===== src/rtl/bru_pkg.sv =====
`default_nettype none
// ============================================================================
// Module      : bru_pkg
// Description : Shared definitions for the branch resolution unit.
//               Holds the 3-bit op code type, the op code constants and the
//               bit positions of the architectural flags.
//               Optional feature macro used by the unit: BRU_PREDICT_EN.
// Revision    : 1.0 - initial release
// ============================================================================
package bru_pkg;

   typedef logic [2:0] op_t;

   localparam op_t OP_NOP = 3'd0;
   localparam op_t OP_CMP = 3'd1;
   localparam op_t OP_B   = 3'd2;
   localparam op_t OP_BEQ = 3'd3;
   localparam op_t OP_BGT = 3'd4;
   // Codes 5..7 are reserved and decode as NOP.

   localparam int FLAG_E  = 0;
   localparam int FLAG_GT = 1;

endpackage : bru_pkg
`default_nettype wire


===== src/rtl/branch_lane_eval.sv =====
`default_nettype none
// ============================================================================
// Module      : branch_lane_eval
// Description : Combinational evaluation of a single lane. Applies a compare
//               to the incoming flags or decides whether a branch is taken
//               and whether it needs a fetch redirect.
//               Config macro: BRU_PREDICT_EN (redirect only on mispredict).
// Revision    : 1.0 - initial release
// Ports       : op_i           lane op (already gated to NOP if lane invalid)
//               a_i, b_i       compare operands
//               flags_i        flags seen by this lane
//               target_i, pc_i branch target and op PC
//               pred_taken_i   fetch prediction
//               flags_o        flags after this lane
//               taken_o        branch is taken
//               redir_o        lane requests a redirect
//               redir_addr_o   redirect address
// ============================================================================
module branch_lane_eval
   import bru_pkg::*;
#(
   parameter int ADDR_W = 16,
   parameter int DATA_W = 16
) (
   input  logic [2:0]        op_i,
   input  logic [DATA_W-1:0] a_i,
   input  logic [DATA_W-1:0] b_i,
   input  logic [1:0]        flags_i,
   input  logic [ADDR_W-1:0] target_i,
   input  logic [ADDR_W-1:0] pc_i,
   input  logic              pred_taken_i,
   output logic [1:0]        flags_o,
   output logic              taken_o,
   output logic              redir_o,
   output logic [ADDR_W-1:0] redir_addr_o
);

   logic w_is_branch;

   always_comb begin
      flags_o     = flags_i;
      taken_o     = 1'b0;
      w_is_branch = 1'b0;
      case (op_i)
         OP_CMP: begin
            flags_o[FLAG_E]  = (a_i == b_i);
            flags_o[FLAG_GT] = ($signed(a_i) > $signed(b_i));
         end
         OP_B: begin
            w_is_branch = 1'b1;
            taken_o     = 1'b1;
         end
         OP_BEQ: begin
            w_is_branch = 1'b1;
            taken_o     = flags_i[FLAG_E];
         end
         OP_BGT: begin
            w_is_branch = 1'b1;
            taken_o     = flags_i[FLAG_GT];
         end
         default: ;
      endcase
   end

`ifdef BRU_PREDICT_EN
   // Redirect only when the outcome disagrees with fetch's prediction; a
   // wrongly predicted-taken branch restarts at the fall-through PC.
   assign redir_o      = w_is_branch && (taken_o != pred_taken_i);
   assign redir_addr_o = taken_o ? target_i : (pc_i + {{(ADDR_W-1){1'b0}}, 1'b1});
`else
   logic w_unused_pred;
   assign w_unused_pred = ^{pred_taken_i, pc_i, w_is_branch};
   assign redir_o       = taken_o;
   assign redir_addr_o  = target_i;
`endif

endmodule : branch_lane_eval
`default_nettype wire


===== src/rtl/branch_resolve_unit.sv =====
`default_nettype none
// ============================================================================
// Module      : branch_resolve_unit
// Description : Execute-stage branch resolution for a bundle of LANES ops.
//               Chains per-lane evaluators with in-bundle flag forwarding,
//               picks the oldest lane that stops the bundle, and holds a
//               registered redirect until fetch acknowledges it.
//               Config macro: BRU_PREDICT_EN (redirect on mispredict only).
// Revision    : 1.0 - initial release
// Ports       : clk, rst_n        clock, async active-low reset
//               in_valid/in_ready bundle handshake
//               lane_*            per-lane op fields (lane 0 oldest)
//               flush             drop pending redirect and current bundle
//               redirect_*        redirect to fetch with ack
//               squash_mask       younger lanes killed by the redirect
//               flags, taken_cnt  architectural flags and taken counter
// ============================================================================
module branch_resolve_unit
   import bru_pkg::*;
#(
   parameter int ADDR_W = 16,
   parameter int DATA_W = 16,
   parameter int LANES  = 2
) (
   input  logic                     clk,
   input  logic                     rst_n,
   input  logic                     in_valid,
   output logic                     in_ready,
   input  logic [LANES-1:0]         lane_valid,
   input  logic [3*LANES-1:0]       lane_op,
   input  logic [ADDR_W*LANES-1:0]  lane_pc,
   input  logic [ADDR_W*LANES-1:0]  lane_target,
   input  logic [DATA_W*LANES-1:0]  lane_a,
   input  logic [DATA_W*LANES-1:0]  lane_b,
   input  logic [LANES-1:0]         lane_pred_taken,
   input  logic                     flush,
   output logic                     redirect_valid,
   output logic [ADDR_W-1:0]        redirect_pc,
   input  logic                     redirect_ack,
   output logic [LANES-1:0]         squash_mask,
   output logic [1:0]               flags,
   output logic [15:0]              taken_cnt
);

   logic              redirect_valid_q, redirect_valid_d;
   logic [ADDR_W-1:0] redirect_pc_q,    redirect_pc_d;
   logic [LANES-1:0]  squash_mask_q,    squash_mask_d;
   logic [1:0]        flags_q,          flags_d;
   logic [15:0]       taken_cnt_q,      taken_cnt_d;

   // chain_flags[i] is what lane i sees; chain_flags[i+1] is after lane i.
   logic [1:0]        chain_flags [LANES+1];
   logic [LANES-1:0]  lane_taken;
   logic [LANES-1:0]  lane_redir;
   logic [ADDR_W-1:0] lane_addr   [LANES];

   assign chain_flags[0] = flags_q;

   for (genvar gi = 0; gi < LANES; gi++) begin : g_lane
      op_t w_op;
      assign w_op = lane_valid[gi] ? lane_op[3*gi +: 3] : OP_NOP;

      branch_lane_eval #(
         .ADDR_W (ADDR_W),
         .DATA_W (DATA_W)
      ) u_eval (
         .op_i         (w_op),
         .a_i          (lane_a[DATA_W*gi +: DATA_W]),
         .b_i          (lane_b[DATA_W*gi +: DATA_W]),
         .flags_i      (chain_flags[gi]),
         .target_i     (lane_target[ADDR_W*gi +: ADDR_W]),
         .pc_i         (lane_pc[ADDR_W*gi +: ADDR_W]),
         .pred_taken_i (lane_pred_taken[gi]),
         .flags_o      (chain_flags[gi+1]),
         .taken_o      (lane_taken[gi]),
         .redir_o      (lane_redir[gi]),
         .redir_addr_o (lane_addr[gi])
      );
   end

   // Walk the lanes oldest-first. The first lane that is taken or redirects
   // ends the bundle: everything younger is ignored for flags and counting.
   // With prediction enabled a correctly predicted taken branch stops the
   // walk without raising a redirect.
   logic              w_stopped;
   logic              w_taken_any;
   logic              w_any_redir;
   logic [1:0]        w_new_flags;
   logic [ADDR_W-1:0] w_redir_pc;
   logic [LANES-1:0]  w_redir_mask;

   always_comb begin
      w_stopped    = 1'b0;
      w_taken_any  = 1'b0;
      w_any_redir  = 1'b0;
      w_new_flags  = flags_q;
      w_redir_pc   = redirect_pc_q;
      w_redir_mask = '0;
      for (int i = 0; i < LANES; i++) begin
         if (!w_stopped) begin
            w_new_flags = chain_flags[i+1];
            if (lane_taken[i] || lane_redir[i]) begin
               w_stopped   = 1'b1;
               w_taken_any = lane_taken[i];
               w_any_redir = lane_redir[i];
               w_redir_pc  = lane_addr[i];
               for (int j = 0; j < LANES; j++) begin
                  w_redir_mask[j] = (j > i);
               end
            end
         end
      end
   end

   logic w_accept;
   assign in_ready = !redirect_valid_q || redirect_ack;
   assign w_accept = in_valid && in_ready;

   always_comb begin
      redirect_valid_d = redirect_valid_q;
      redirect_pc_d    = redirect_pc_q;
      squash_mask_d    = squash_mask_q;
      flags_d          = flags_q;
      taken_cnt_d      = taken_cnt_q;
      if (flush) begin
         // Flush wins over accept; the presented bundle is dropped.
         redirect_valid_d = 1'b0;
         squash_mask_d    = '0;
      end else if (w_accept) begin
         flags_d     = w_new_flags;
         taken_cnt_d = taken_cnt_q + {15'd0, w_taken_any};
         if (w_any_redir) begin
            redirect_valid_d = 1'b1;
            redirect_pc_d    = w_redir_pc;
            squash_mask_d    = w_redir_mask;
         end else begin
            // Accept implies no redirect pending or it is being acked.
            redirect_valid_d = 1'b0;
            squash_mask_d    = '0;
         end
      end else if (redirect_ack) begin
         redirect_valid_d = 1'b0;
         squash_mask_d    = '0;
      end
   end

   always_ff @(posedge clk or negedge rst_n) begin
      if (!rst_n) begin
         redirect_valid_q <= 1'b0;
         redirect_pc_q    <= '0;
         squash_mask_q    <= '0;
         flags_q          <= 2'b00;
         taken_cnt_q      <= 16'd0;
      end else begin
         redirect_valid_q <= redirect_valid_d;
         redirect_pc_q    <= redirect_pc_d;
         squash_mask_q    <= squash_mask_d;
         flags_q          <= flags_d;
         taken_cnt_q      <= taken_cnt_d;
      end
   end

   assign redirect_valid = redirect_valid_q;
   assign redirect_pc    = redirect_pc_q;
   assign squash_mask    = squash_mask_q;
   assign flags          = flags_q;
   assign taken_cnt      = taken_cnt_q;

endmodule : branch_resolve_unit
`default_nettype wire

===== config.mk =====
export PLATFORM = ihp-sg13g2
export DESIGN_NAME = branch_resolve_unit
export DESIGN_NICKNAME = d
export VERILOG_FILES = /design/src/rtl/bru_pkg.sv /design/src/rtl/branch_lane_eval.sv /design/src/rtl/branch_resolve_unit.sv
export SDC_FILE = /design/constraint.sdc
export NUM_CORES = 1
export LEC_CHECK = 0
export BUFFER_PORTS_ARGS = -buffer_cell sg13g2_buf_2
export CORE_MARGIN = 22
export CORE_UTILIZATION = 50
export CTS_CLUSTER_SIZE = 5
export DETAILED_ROUTE_END_ITERATION = 10
export PLACE_DENSITY = 0.92
export SYNTH_ARGS = -nofsm -noshare
export SYNTH_HDL_FRONTEND = slang
export SYNTH_SLANG_ARGS = --single-unit
export TNS_END_PERCENT = 1

===== constraint.sdc =====
create_clock -name clk -period 3.22 [get_ports clk]
set_clock_uncertainty 0.05 [all_clocks]
set_input_delay 0.161 -clock clk [delete_from_list [all_inputs] [get_ports clk]]
set_output_delay 0.161 -clock clk [all_outputs]
set_load 0.005 [all_outputs]

# Word level (Yosys, flattened, before mapping)
# Index checks and enable logic that the tools add are counted.
# totals
regBits	37
inputBits	143
output_inout_bits	38
elab_cells	49
# op_classes
addsub	1
n_lt_le_gt_ge	2
eq_ne	10
mux	24
bitwise_logic	1
n_reduce_logical	6
# ops
operator	count
$mux W16	3
$eq A16 B16 Y1	2
$gt A16 B16 Y1	2
$mux W2	10
$add A16 B1 Y16	1
$eq A3 B2 Y1 const B	4
$mux W1	7
$eq A3 B1 Y1 const B	2
$eq A3 B3 Y1 const B	2
$mux W3	2
$pmux W1 S3	2
$reduce_and A3 Y1	1
$reduce_bool A3 Y1	1
$reduce_and A2 Y1	1
$logic_and A1 B1 Y1	1
$logic_not A1 Y1	1
$logic_or A1 B1 Y1	1
$not A1 Y1	1

# Logic depth before layout (Yosys ltp)
# Gate-level depths: netlist (run 1).
# depth
depth_word	9
mapped_depth	11
depth_no_buf	8

# Modules after synthesis
# From an unflattened synthesis (run 1), not the netlist that was laid out.
# unflattened
cells_unflattened	374
hier_area_um2	5125.5
# by_module_without_submodules
module	n_inst	cells_per_inst	area_per_inst_um2	seq_area_each_um2
branch_resolve_unit	1	186	3358.5	1763.6
branch_lane_eval	2	94	883.5	0.0

# Worst setup path before layout (run 1)
# Ideal clock, no wire load.
# synth_path
kind	in2reg
start	in lane_b[10]
end	reg redirect_pc_q[10], in the netlist redirect_pc[10]
setup_ns	0.118
t_arrival_ns	1.378
required_ns	3.052
slack_ns	1.674
stages	11
path_buffers	3
cell_sequence	xor2_1 > or4_1 > or3_1 > or4_1 > nand3_1 > a21o_1 > buf_8 > nand2_2 > buf_8 > buf_16 > mux2_1
# synth_via
elab_chain_cells	6
elab_cells_between_ends	9
classes_between	order compare: 1; eq/ne: 1; mux: 6; reduce/logical: 1
# synth_rtl
item	line	rtl
start, declared	branch_resolve_unit.sv:34	input logic [DATA_W*LANES-1:0] lane_b,
$gt A16 B16 Y1 / $eq A16 B16 Y1 (equally long branches)	branch_lane_eval.sv:47, branch_lane_eval.sv:46	
$mux W2 *	branch_lane_eval.sv:44	case (op_i)
$pmux W1 S3 *	branch_lane_eval.sv:44	
$mux W1	branch_resolve_unit.sv:102	if (lane_taken[i] || lane_redir[i]) begin
$mux W1	branch_resolve_unit.sv:100	if (!w_stopped) begin
$reduce_and A3 Y1 (no source line)	--	
end signal, assigned	branch_resolve_unit.sv:156	redirect_pc_q <= redirect_pc_d;
end, declared	branch_resolve_unit.sv:46	logic [ADDR_W-1:0] redirect_pc_q, redirect_pc_d;
# Mark *: on every way between the ends. The rest lies on a longest branch, timed or not.
# A chain may end at the register's enable or synchronous reset.

# Worst setup path in the final report (run 1)
# layout_path
start	reg flags_q[0], in the netlist flags[0]
end	reg redirect_pc_q[4], in the netlist redirect_pc[4]
# layout_via
elab_chain_cells	5
elab_cells_between_ends	10
classes_between	mux: 9; reduce/logical: 1
# layout_rtl
item	line	rtl
start, declared	branch_resolve_unit.sv:48	logic [1:0] flags_q, flags_d;
start signal, assigned	branch_resolve_unit.sv:158	flags_q <= flags_d;
$mux W2	branch_lane_eval.sv:44	
$pmux W1 S3	branch_lane_eval.sv:44	
$mux W1	branch_resolve_unit.sv:102	
$mux W1	branch_resolve_unit.sv:100	
$reduce_and A3 Y1 (no source line)	--	
# Several ways; a longest one is shown, not always the timed one.

==> impl_results.md, run 1 <==
- Power density over the cells: 205.6 nW/µm²
- Cell Count, Final, Fillers Out: 471
- Sequential area share after synthesis: 36.97%
- Pre-CTS setup slack: 1.088 ns
- Vias in the first global route: 2779
- Die area: 20070 µm²
- Cells after DPL: 458
- Avg Cell Area, Syn: 15.44 µm²
- Crit-path max cell delay: 0.33 ns
- CP arrival: 2.01 ns
- Reg2reg setup slack: 1.26 ns
- Req. time, crit path: 3.26 ns
- Number of fill cells in the layout: 478
- Worst slew pin tran: 0.3858 ns
- Grt ovf: 0
- R2R Path Start: flags[0]
- Syn Inst Count: 309
- GRT Util Overall: 8.469%
- Vias per inst: 5.732
- HP Class: in2reg
- Later-pin clock latency in the skew report: 0.21 ns
- Wire length per cell: 27.20 µm
- Diode count: 0
- Final hold violation count: 0
- PnR worst setup slack: 1.258 ns
- RSZ-0062 raised after global routing: no
- Worst-path clk slew: 0.04 ns
- Yosys warnings: 1
- CTS tree: done
- Synth-to-Final Area Change: 29.86%
- Critical path class: reg2reg
- HPWL after DPL: 10.94 mm
- # IOs: 181
- CTS Hold Buffers Added: 0
- Commonest non-fill, non-tap cell in the layout: buf_2
- Setup Fix Bufs, Post-CTS: 0
- Leak pwr: 224.2 nW
- Final ANT Viol Nets: 0
- Most used cell, CP: buf_1
- Vias: 2700
- Mapped Area: 4770 µm²
- DRT iter0 DRCs: 138
- Largest net degree at the start of global routing: 9
- Slew margin rel.: 84.61%
- Proportion of layout cells with a drive suffix above 1: 33.33%
- # Taps: 0
- Yosys reg bits: 36
- Critical Path Source Type: flop
- Slowest-stage cell, CP: o21ai_1
- Ys flop type: dfrbpq_1
- Final wirelength: 12.81 mm
- Worst R2R End: redirect_pc[4]
- Reg2reg path depth: 9
- Fin crit share: 60.93%
- Num CTS Buffers: 9
- Yosys cell types: 32
- Die Y: 141.7 µm
- Post_cts resized: 0
- Crit path to: redirect_pc[4]
- H-tree lvl count: 3
- Core Area: 9208 µm²
- Max-fanout violation count: 0
- Synthesized Nets: 452
- First-pass GRT wire length: 18.73 mm
- Fmax: 509.7 MHz
- Clk root buf: buf_4
- Clk sinks: 36
- Critical path peak fanout: 8
- Final Net Count: 612
- Outcome: finished clean
- Critical Path Start: flags[0]
- Placer Congestion: 0.6001
- Minimum clock period: 1.962 ns
- Chip width: 141.7 µm
- Commonest cells after routing, fill and taps aside: buf_2 (145), dfrbpq_1 (36), mux2_1 (32)
- Starting Density: 51.80%
- Crit end category: flop
- First drt pass iteration count: 4
- Row count: 25
- Max cap viols: 0
- Buffers on Ports: 145
- Longest Clk Path Bufs: 2
- Max VDD drop: 4.993 mV
- Setup Total Neg Slack: 0 ns
- Critical path cell sequence: inv_1 > a21oi_1 > o21ai_1 > nand3_1 > a21o_1 > nand2_2 > buf_1 > buf_1 > mux2_1
- Max Slew Vio Count: 0
- DRC: 0
- Initial antenna violation count: 0
- Final setup fails: 0
==> layout make-up <==
type,count,area [µm²],area share [%]
Timing Repair Buffer,156,1395,22.52
Sequential cell,36,1764,28.47
Clock buffer,9,130.6,2.109
Tie cell,1,7.258,0.1172
Inverter,27,147.0,2.373
Multi-Input combinational cell,238,2729,44.05
Clock inverter,4,21.77,0.3515
==> how the worst min path moves through the flow <==
stage	slack (ns)	from	to	cells after the start
2_1_floorplan	0.16	flush	redirect_valid	1
3_3_place_gp	0.22	taken_cnt[15]	taken_cnt[15]	1
3_5_place_dp	0.22	taken_cnt[15]	taken_cnt[15]	1
4_1_cts	0.04	flush	redirect_valid	2
5_1_grt	0.03	flush	redirect_valid	2
6_report	0.04	flush	redirect_valid	2
==> worst max-delay path, delay by kind of cell (launching register included) <==
family          cells  cell delay (ns)
compound gates      3             0.63
buf+inv             3             0.51
simple gates        2             0.27
mux                 1             0.21
flops               1             0.18
==> stage by stage <==
step	total power, mW	cell area (µm²)	util [%]	hold WS (ns)
4_1_cts	1.275	6194	67.27	0.03652
6_report	1.274	6194	67.27	0.03939
3_5_place_dp	1.061	6042	65.62	0.2156
3_3_place_gp	1.046	6042	65.62	0.2164
2_1_floorplan	0.8955	4770	-	0.1637
5_1_grt	1.321	6194	67.27	0.02729
==> cell families after synthesis <==
group,synth area share [%]
simple gates,27.24
flops,36.97
compound gates,7.452
xor+xnor,10.35
buf+inv,5.668
mux,12.17
other cells,0.1522
==> flip-flops by register name (all words and copies together), names as in the netlist <==
register        count
squash_mask         1
redirect_valid      1
flags               2
taken_cnt          16
redirect_pc        16
==> metal layers <==
layer,wire length [µm],up-vias,GRT usage (%)
Metal1,-,1422,-
Metal2,6881,1231,21.68
Metal3,5687,47,13.13
Metal4,244,0,0.1655
Metal5,0,-,0
==> Yosys cell counts, types with 6 or more instances <==
cell / instances / area share [%]
nand2_1: 15 / 2.3
xor2_1: 13 / 4.0
a21oi_1: 9 / 1.7
nand3_1: 8 / 1.5
mux2_1: 32 / 12
inv_1: 27 / 3.1
dfrbpq_1: 36 / 37
nor2_1: 16 / 2.4
nor2b_1: 20 / 3.8
xnor2_1: 21 / 6.4
a221oi_1: 6 / 1.8
nand2b_1: 17 / 3.2
and2_1: 7 / 1.3
nor3_1: 12 / 2.3
o21ai_1: 13 / 2.5
nor4_1: 14 / 3.2
nand4_1: 10 / 2.3
==> power by group <==
part	internal (mW)	switching [mW]
logic	0.168	0.131
registers	0.724	0.0409
clock network	0.106	0.103
total	0.999	0.275
Power figures use the tool's default switching activity.
==> run 2, diff against run 1 <==
--- a/config.mk
+++ b/config.mk
@@ -7,10 +7,10 @@
 export LEC_CHECK = 0
 export BUFFER_PORTS_ARGS = -buffer_cell sg13g2_buf_2
 export CORE_MARGIN = 22
-export CORE_UTILIZATION = 50
+export CORE_UTILIZATION = 46
 export CTS_CLUSTER_SIZE = 5
 export DETAILED_ROUTE_END_ITERATION = 10
-export PLACE_DENSITY = 0.92
+export PLACE_DENSITY = 0.85
 export SYNTH_ARGS = -nofsm -noshare
 export SYNTH_HDL_FRONTEND = slang
 export SYNTH_SLANG_ARGS = --single-unit
==> constraint.sdc (replaced) <==
create_clock -name clk -period 2 [get_ports clk]
set_clock_uncertainty 0.05 [all_clocks]
set_input_delay 0.1 -clock clk [delete_from_list [all_inputs] [get_ports clk]]
set_output_delay 0.1 -clock clk [all_outputs]
set_load 0.005 [all_outputs]
==> run 2 against run 1 <==
  * Core utilization decreased by 4.7 points
  * Sequential share of layout area decreased by 0.17 points
  * Non-clock buffer count increased by 4
  * Routed wire length decreased by 3.7%
  * Register-to-register slack got worse by 0.76 ns
  * Worst hold slack got worse by 0.024 ns
  * Largest cell class unchanged
  * Flip-flop and latch count unchanged
==> impl_results.md, run 2 (same netlist as run 1, synthesis figures left out) <==
- Outcome: finished clean
- Final Net Count: 616
- Final ANT Viol Nets: 0
- Leak pwr: 268.5 nW
- Starting Density: 47.92%
- DRC: 0
- Vias per inst: 5.587
- Final setup fails: 0
- Commonest non-fill, non-tap cell in the layout: buf_2
- Max cap viols: 0
- Area taken by multi-input logic gates: 2729 µm²
- Worst slew pin tran: 0.2249 ns
- Critical Path Start: lane_b[14]
- Fin crit share: 78.06%
- Critical path cell sequence: buf_2 > xnor2_1 > nand4_1 > or3_1 > or4_1 > nand2_1 > a221oi_1 > buf_1 > buf_1 > nor4_1 > xnor2_1
- Critical Path Source Type: primary input
- Synth-to-Final Area Change: 30.66%
- Critical path peak fanout: 7
- Die Y: 145.8 µm
- Buffers on Ports: 145
- Fmax: 640.5 MHz
- Max Slew Vio Count: 0
- R2R Path Start: flags[0]
- Num CTS Buffers: 9
- RSZ-0062 raised after global routing: no
- Slowest-stage cell, CP: or3_1
- Final wirelength: 12.34 mm
- First drt pass iteration count: 4
- Max VDD drop: 2.962 mV
- Reg area: 1764 µm²
- HPWL after DPL: 10.79 mm
- Die area: 21270 µm²
- Row count: 26
- # Taps: 0
- Minimum clock period: 1.561 ns
- Setup Fix Bufs, Post-CTS: 0
- Bufs and invs on worst path: 3
- Proportion of layout cells with a drive suffix above 1: 33.05%
- Worst-path clk slew: 0.04 ns
- Final hold violation count: 0
- Vias: 2654
- Number of fill cells in the layout: 537
- GRT Util Overall: 7.747%
- Diode count: 0
- CTS tree: done
- Later-pin clock latency in the skew report: 0.22 ns
- Clk sinks: 36
- Critical path class: in2reg
- Setup Total Neg Slack: 0 ns
- Crit end category: flop
- Cells after DPL: 461
- Clk root buf: buf_4
- HP Class: in2reg
- Power Total: 2.031 mW
- Commonest cells after routing, fill and taps aside: buf_2 (145), dfrbpq_1 (36), mux2_1 (32)
- Chip width: 145.8 µm
- Worst path top cell family by delay: simple AND/OR/NAND/NOR gates
- Power density over the cells: 325.9 nW/µm²
- Slew margin rel.: 91.03%
- Crit-path max cell delay: 0.23 ns
- H-tree lvl count: 3
- Grt ovf: 0
- CP arrival: 1.60 ns
- Util after Layout: 62.61%
- Cell Count, Final, Fillers Out: 475
- Largest net degree at the start of global routing: 9
- Core Area: 9954 µm²
- Placer Congestion: 0.6149
- Max-fanout violation count: 0
- WHS: 0.01574 ns
- Vias in the first global route: 2768
- Initial antenna violation count: 0
- First-pass GRT wire length: 18.20 mm
- Longest Clk Path Bufs: 2
- Worst Hold Launch: in_valid
- Wire length per cell: 25.97 µm
- Req. time, crit path: 2.04 ns
- Reg2reg setup slack: 0.50 ns
- DRT iter0 DRCs: 118
- # IOs: 181
run 2: area by class of cell:
type / instances / area share [%]
timing repair buffer: 160 / 23.00
inverter: 27 / 2.358
clock buffer: 9 / 2.096
sequential: 36 / 28.30
clock inverter: 4 / 0.3493
tie: 1 / 0.1164
multi-input combinational: 238 / 43.78
run 2: what timing repair did:
action / 4_1_cts / 5_1_grt
endpoints found under the setup margin: 0 / 0
hold buffers: 1 / 0
hold endpoints to repair: 2 / 0
resized for setup: 0 / 0
run 2: metal layers:
layer	routed length, µm	vias to the layer above	GRT usage (%)
Metal5	0	-	0
Metal4	335	0	0.3040
Metal3	5874	54	13.03
Metal2	6126	1170	18.28
Metal1	-	1430	-
run 2: worst paths after layout:
kind | endpoint | depth (start not counted)
max in group asynchronous | taken_cnt[9] | 3
worst max register to register | redirect_pc[8] | 7
worst max-delay path | taken_cnt[9] | 11
worst min-delay path | redirect_valid | 3
min in group asynchronous | taken_cnt[0] | 1
worst min register to register | taken_cnt[1] | 1
run 2: power by group:
part	internal, mW	switching (mW)
logic	0.272	0.200
registers	1.17	0.0582
clock network	0.171	0.163
total	1.61	0.421
run 2: through the flow:
| step | cell area [µm²] | setup slack, ns |
|---|---|---|
| after floorplan | 4770 | 0.5153 |
| after global placement | 6064 | 0.2413 |
| after detailed placement | 6064 | 0.2079 |
| after CTS | 6232 | 0.4322 |
| after global routing | 6232 | 0.3088 |
| final | 6232 | 0.4388 |
run 2: tightest hold or removal path, delay by kind of cell:
family / cells / cell delay (ns)
buf+inv: 1 / 0.07
compound gates: 1 / 0.05
simple gates: 1 / 0.03
==> run 3, diff against run 2 <==
==> constraint.sdc (replaced) <==
create_clock -name clk -period 1.49 [get_ports clk]
set_clock_uncertainty 0.05 [all_clocks]
set_input_delay 0.0745 -clock clk [delete_from_list [all_inputs] [get_ports clk]]
set_output_delay 0.0745 -clock clk [all_outputs]
set_load 0.005 [all_outputs]
==> run 3 against run 2 <==
  * Combinational power increased by 42%
  * Worst hold slack improved by 0.0042 ns
  * Sequential power increased by 34%
  * Cell area increased by 4.6%
  * Setup slack got worse by 0.36 ns
  * Critical path type unchanged
==> impl_results.md, run 3 (same netlist as run 1, synthesis figures left out) <==
- Clk sinks: 36
- Max VDD drop: 5.438 mV
- Crit-path max cell delay: 0.21 ns
- Clk root buf: buf_4
- Cell internal pwr: 2.184 mW
- Outcome: finished clean
- Post_cts resized: 0
- Final Cell Area: 6517 µm²
- # Taps: 0
- HP Class: in2async
- Cells after DPL: 490
- Minimum clock period: 1.411 ns
- DRC: 0
- Leak pwr: 256.8 nW
- CP arrival: 1.46 ns
- Clock Power Share: 16.1%
- Max-fanout violation count: 0
- Synth-to-Final Area Change: 36.63%
- Max Slew Vio Count: 0
- Critical path cell sequence: buf_2 > nor2b_1 > or2_1 > or4_1 > o21ai_1 > nand4_1 > a21o_1 > nand2_2 > buf_4 > mux2_1
- Slowest-stage cell, CP: or4_1
- First-pass GRT wire length: 19.54 mm
- Diode count: 0
- DRT Metal2 WL: 6.551 mm
- Placer Congestion: 0.6067
- Later-pin clock latency in the skew report: 0.22 ns
- Die Y: 145.8 µm
- Power density over the cells: 423.0 nW/µm²
- HPWL after DPL: 11.36 mm
- Critical Path Source Type: primary input
- Initial antenna violation count: 0
- Die area: 21270 µm²
- GRT Util Overall: 8.222%
- Starting Density: 47.92%
- First drt pass iteration count: 4
- Largest net degree at the start of global routing: 9
- Metal4 Wirelength: 506 µm
- Final ANT Viol Nets: 0
- Slew margin rel.: 91.02%
- PnR worst setup slack: 0.07948 ns
- Placed cell area: 6325 µm²
- Combinational power share: 24.5%
- Chip width: 145.8 µm
- Vias: 2819
- Fin crit share: 94.67%
- Power Total: 2.757 mW
- Critical path peak fanout: 8
- Final Net Count: 647
- P_sw: 0.5733 mW
- Worst slew pin tran: 0.2253 ns
- Proportion of layout cells with a drive suffix above 1: 32.21%
- Vias per inst: 5.571
- Vias in the first global route: 2916
- Final wirelength: 12.94 mm
- Longest Clk Path Bufs: 2
- # IOs: 181
- Pre-CTS setup slack: -0.1100 ns
- Number of fill cells in the layout: 513
- Grt ovf: 0
- WHS: 0.01993 ns
- Critical path class: in2reg
- Max cap viols: 0
- H-tree lvl count: 3
- Core Area: 9954 µm²
- Sequential power share: 59.5%
- Req. time, crit path: 1.54 ns
- Metal3 WL: 5.882 mm
- Cell Count, Final, Fillers Out: 506
- Commonest cells after routing, fill and taps aside: buf_2 (147), buf_1 (38), dfrbpq_1 (36)
- Num CTS Buffers: 9
- Final setup fails: 0
- Row count: 26
- Worst path top cell family by delay: simple AND/OR/NAND/NOR gates
- Reg2reg path depth: 8
- Sw frac: 20.79%
- Worst-path clk slew: 0.04 ns
- CTS tree: done
- Critical Path Stages: 10
- Fmax: 709.0 MHz
- DRT iter0 DRCs: 163
- Final hold violation count: 0
- Commonest non-fill, non-tap cell in the layout: buf_2
- Wire length per cell: 25.57 µm
- RSZ-0062 raised after global routing: yes
- Buffers on Ports: 145
- Bufs and invs on worst path: 2
- Crit end category: flop
run 3: changes by cell type in the layout (fill, tap and decap cells not counted):
cell	previous run	this run
buf_2	145	147
buf_1	14	38
dlygate4sd3_1	1	2
buf_8	0	2
buf_4	9	11
run 3: worst paths after layout:
check / start / to / slack (ns)
worst max-delay path: lane_a[6] / redirect_pc[2] / 0.08
worst min-delay path: rst_n / redirect_pc[15] / 0.02
worst max register to register: flags[0] / redirect_pc[2] / 0.11
worst min register to register: taken_cnt[15] / taken_cnt[15] / 0.23
max in group asynchronous: rst_n / redirect_pc[8] / 1.08
min in group clk: lane_a[21] / flags[1] / 0.04
run 3: routing by layer:
layer	share of wire, %	up-vias	track usage (%)
Metal5	0	-	0
Metal4	3.9	0	0.4777
Metal3	45	92	13.29
Metal2	51	1225	19.96
Metal1	-	1502	-
run 3: per-stage QoR:
stage          utilization, %  TNS [ns]
2_1_floorplan               -         0
3_3_place_gp            63.54   -0.9926
3_5_place_dp            63.54    -2.222
4_1_cts                 65.40         0
5_1_grt                 65.48  -0.01456
6_report                65.48         0
run 3: power groups by stage:
stage | logic [mW] | clock network, mW | registers [mW]
2_1_floorplan | 0.282 | 0 | 1.65
3_3_place_gp | 0.652 | 0 | 1.64
3_5_place_dp | 0.666 | 0 | 1.65
4_1_cts | 0.676 | 0.455 | 1.64
5_1_grt | 0.732 | 0.494 | 1.65
6_report | 0.674 | 0.443 | 1.64
run 3: area by class of cell:
type	instances	area (µm²)	area share [%]
Clock inverter	4	21.77	0.3341
Clock buffer	9	130.6	2.004
Sequential cell	36	1764	27.06
Inverter	27	147.0	2.255
Tie cell	1	7.258	0.1114
Multi-Input combinational cell	238	2729	41.87
Timing Repair Buffer	191	1718	26.36
run 3: timing repair:
item                                    in CTS  in global routing
setup buffers                                0                  1
hold endpoints to repair                     2                  0
endpoints found under the setup margin       0                  6
hold buffers                                 2                  0
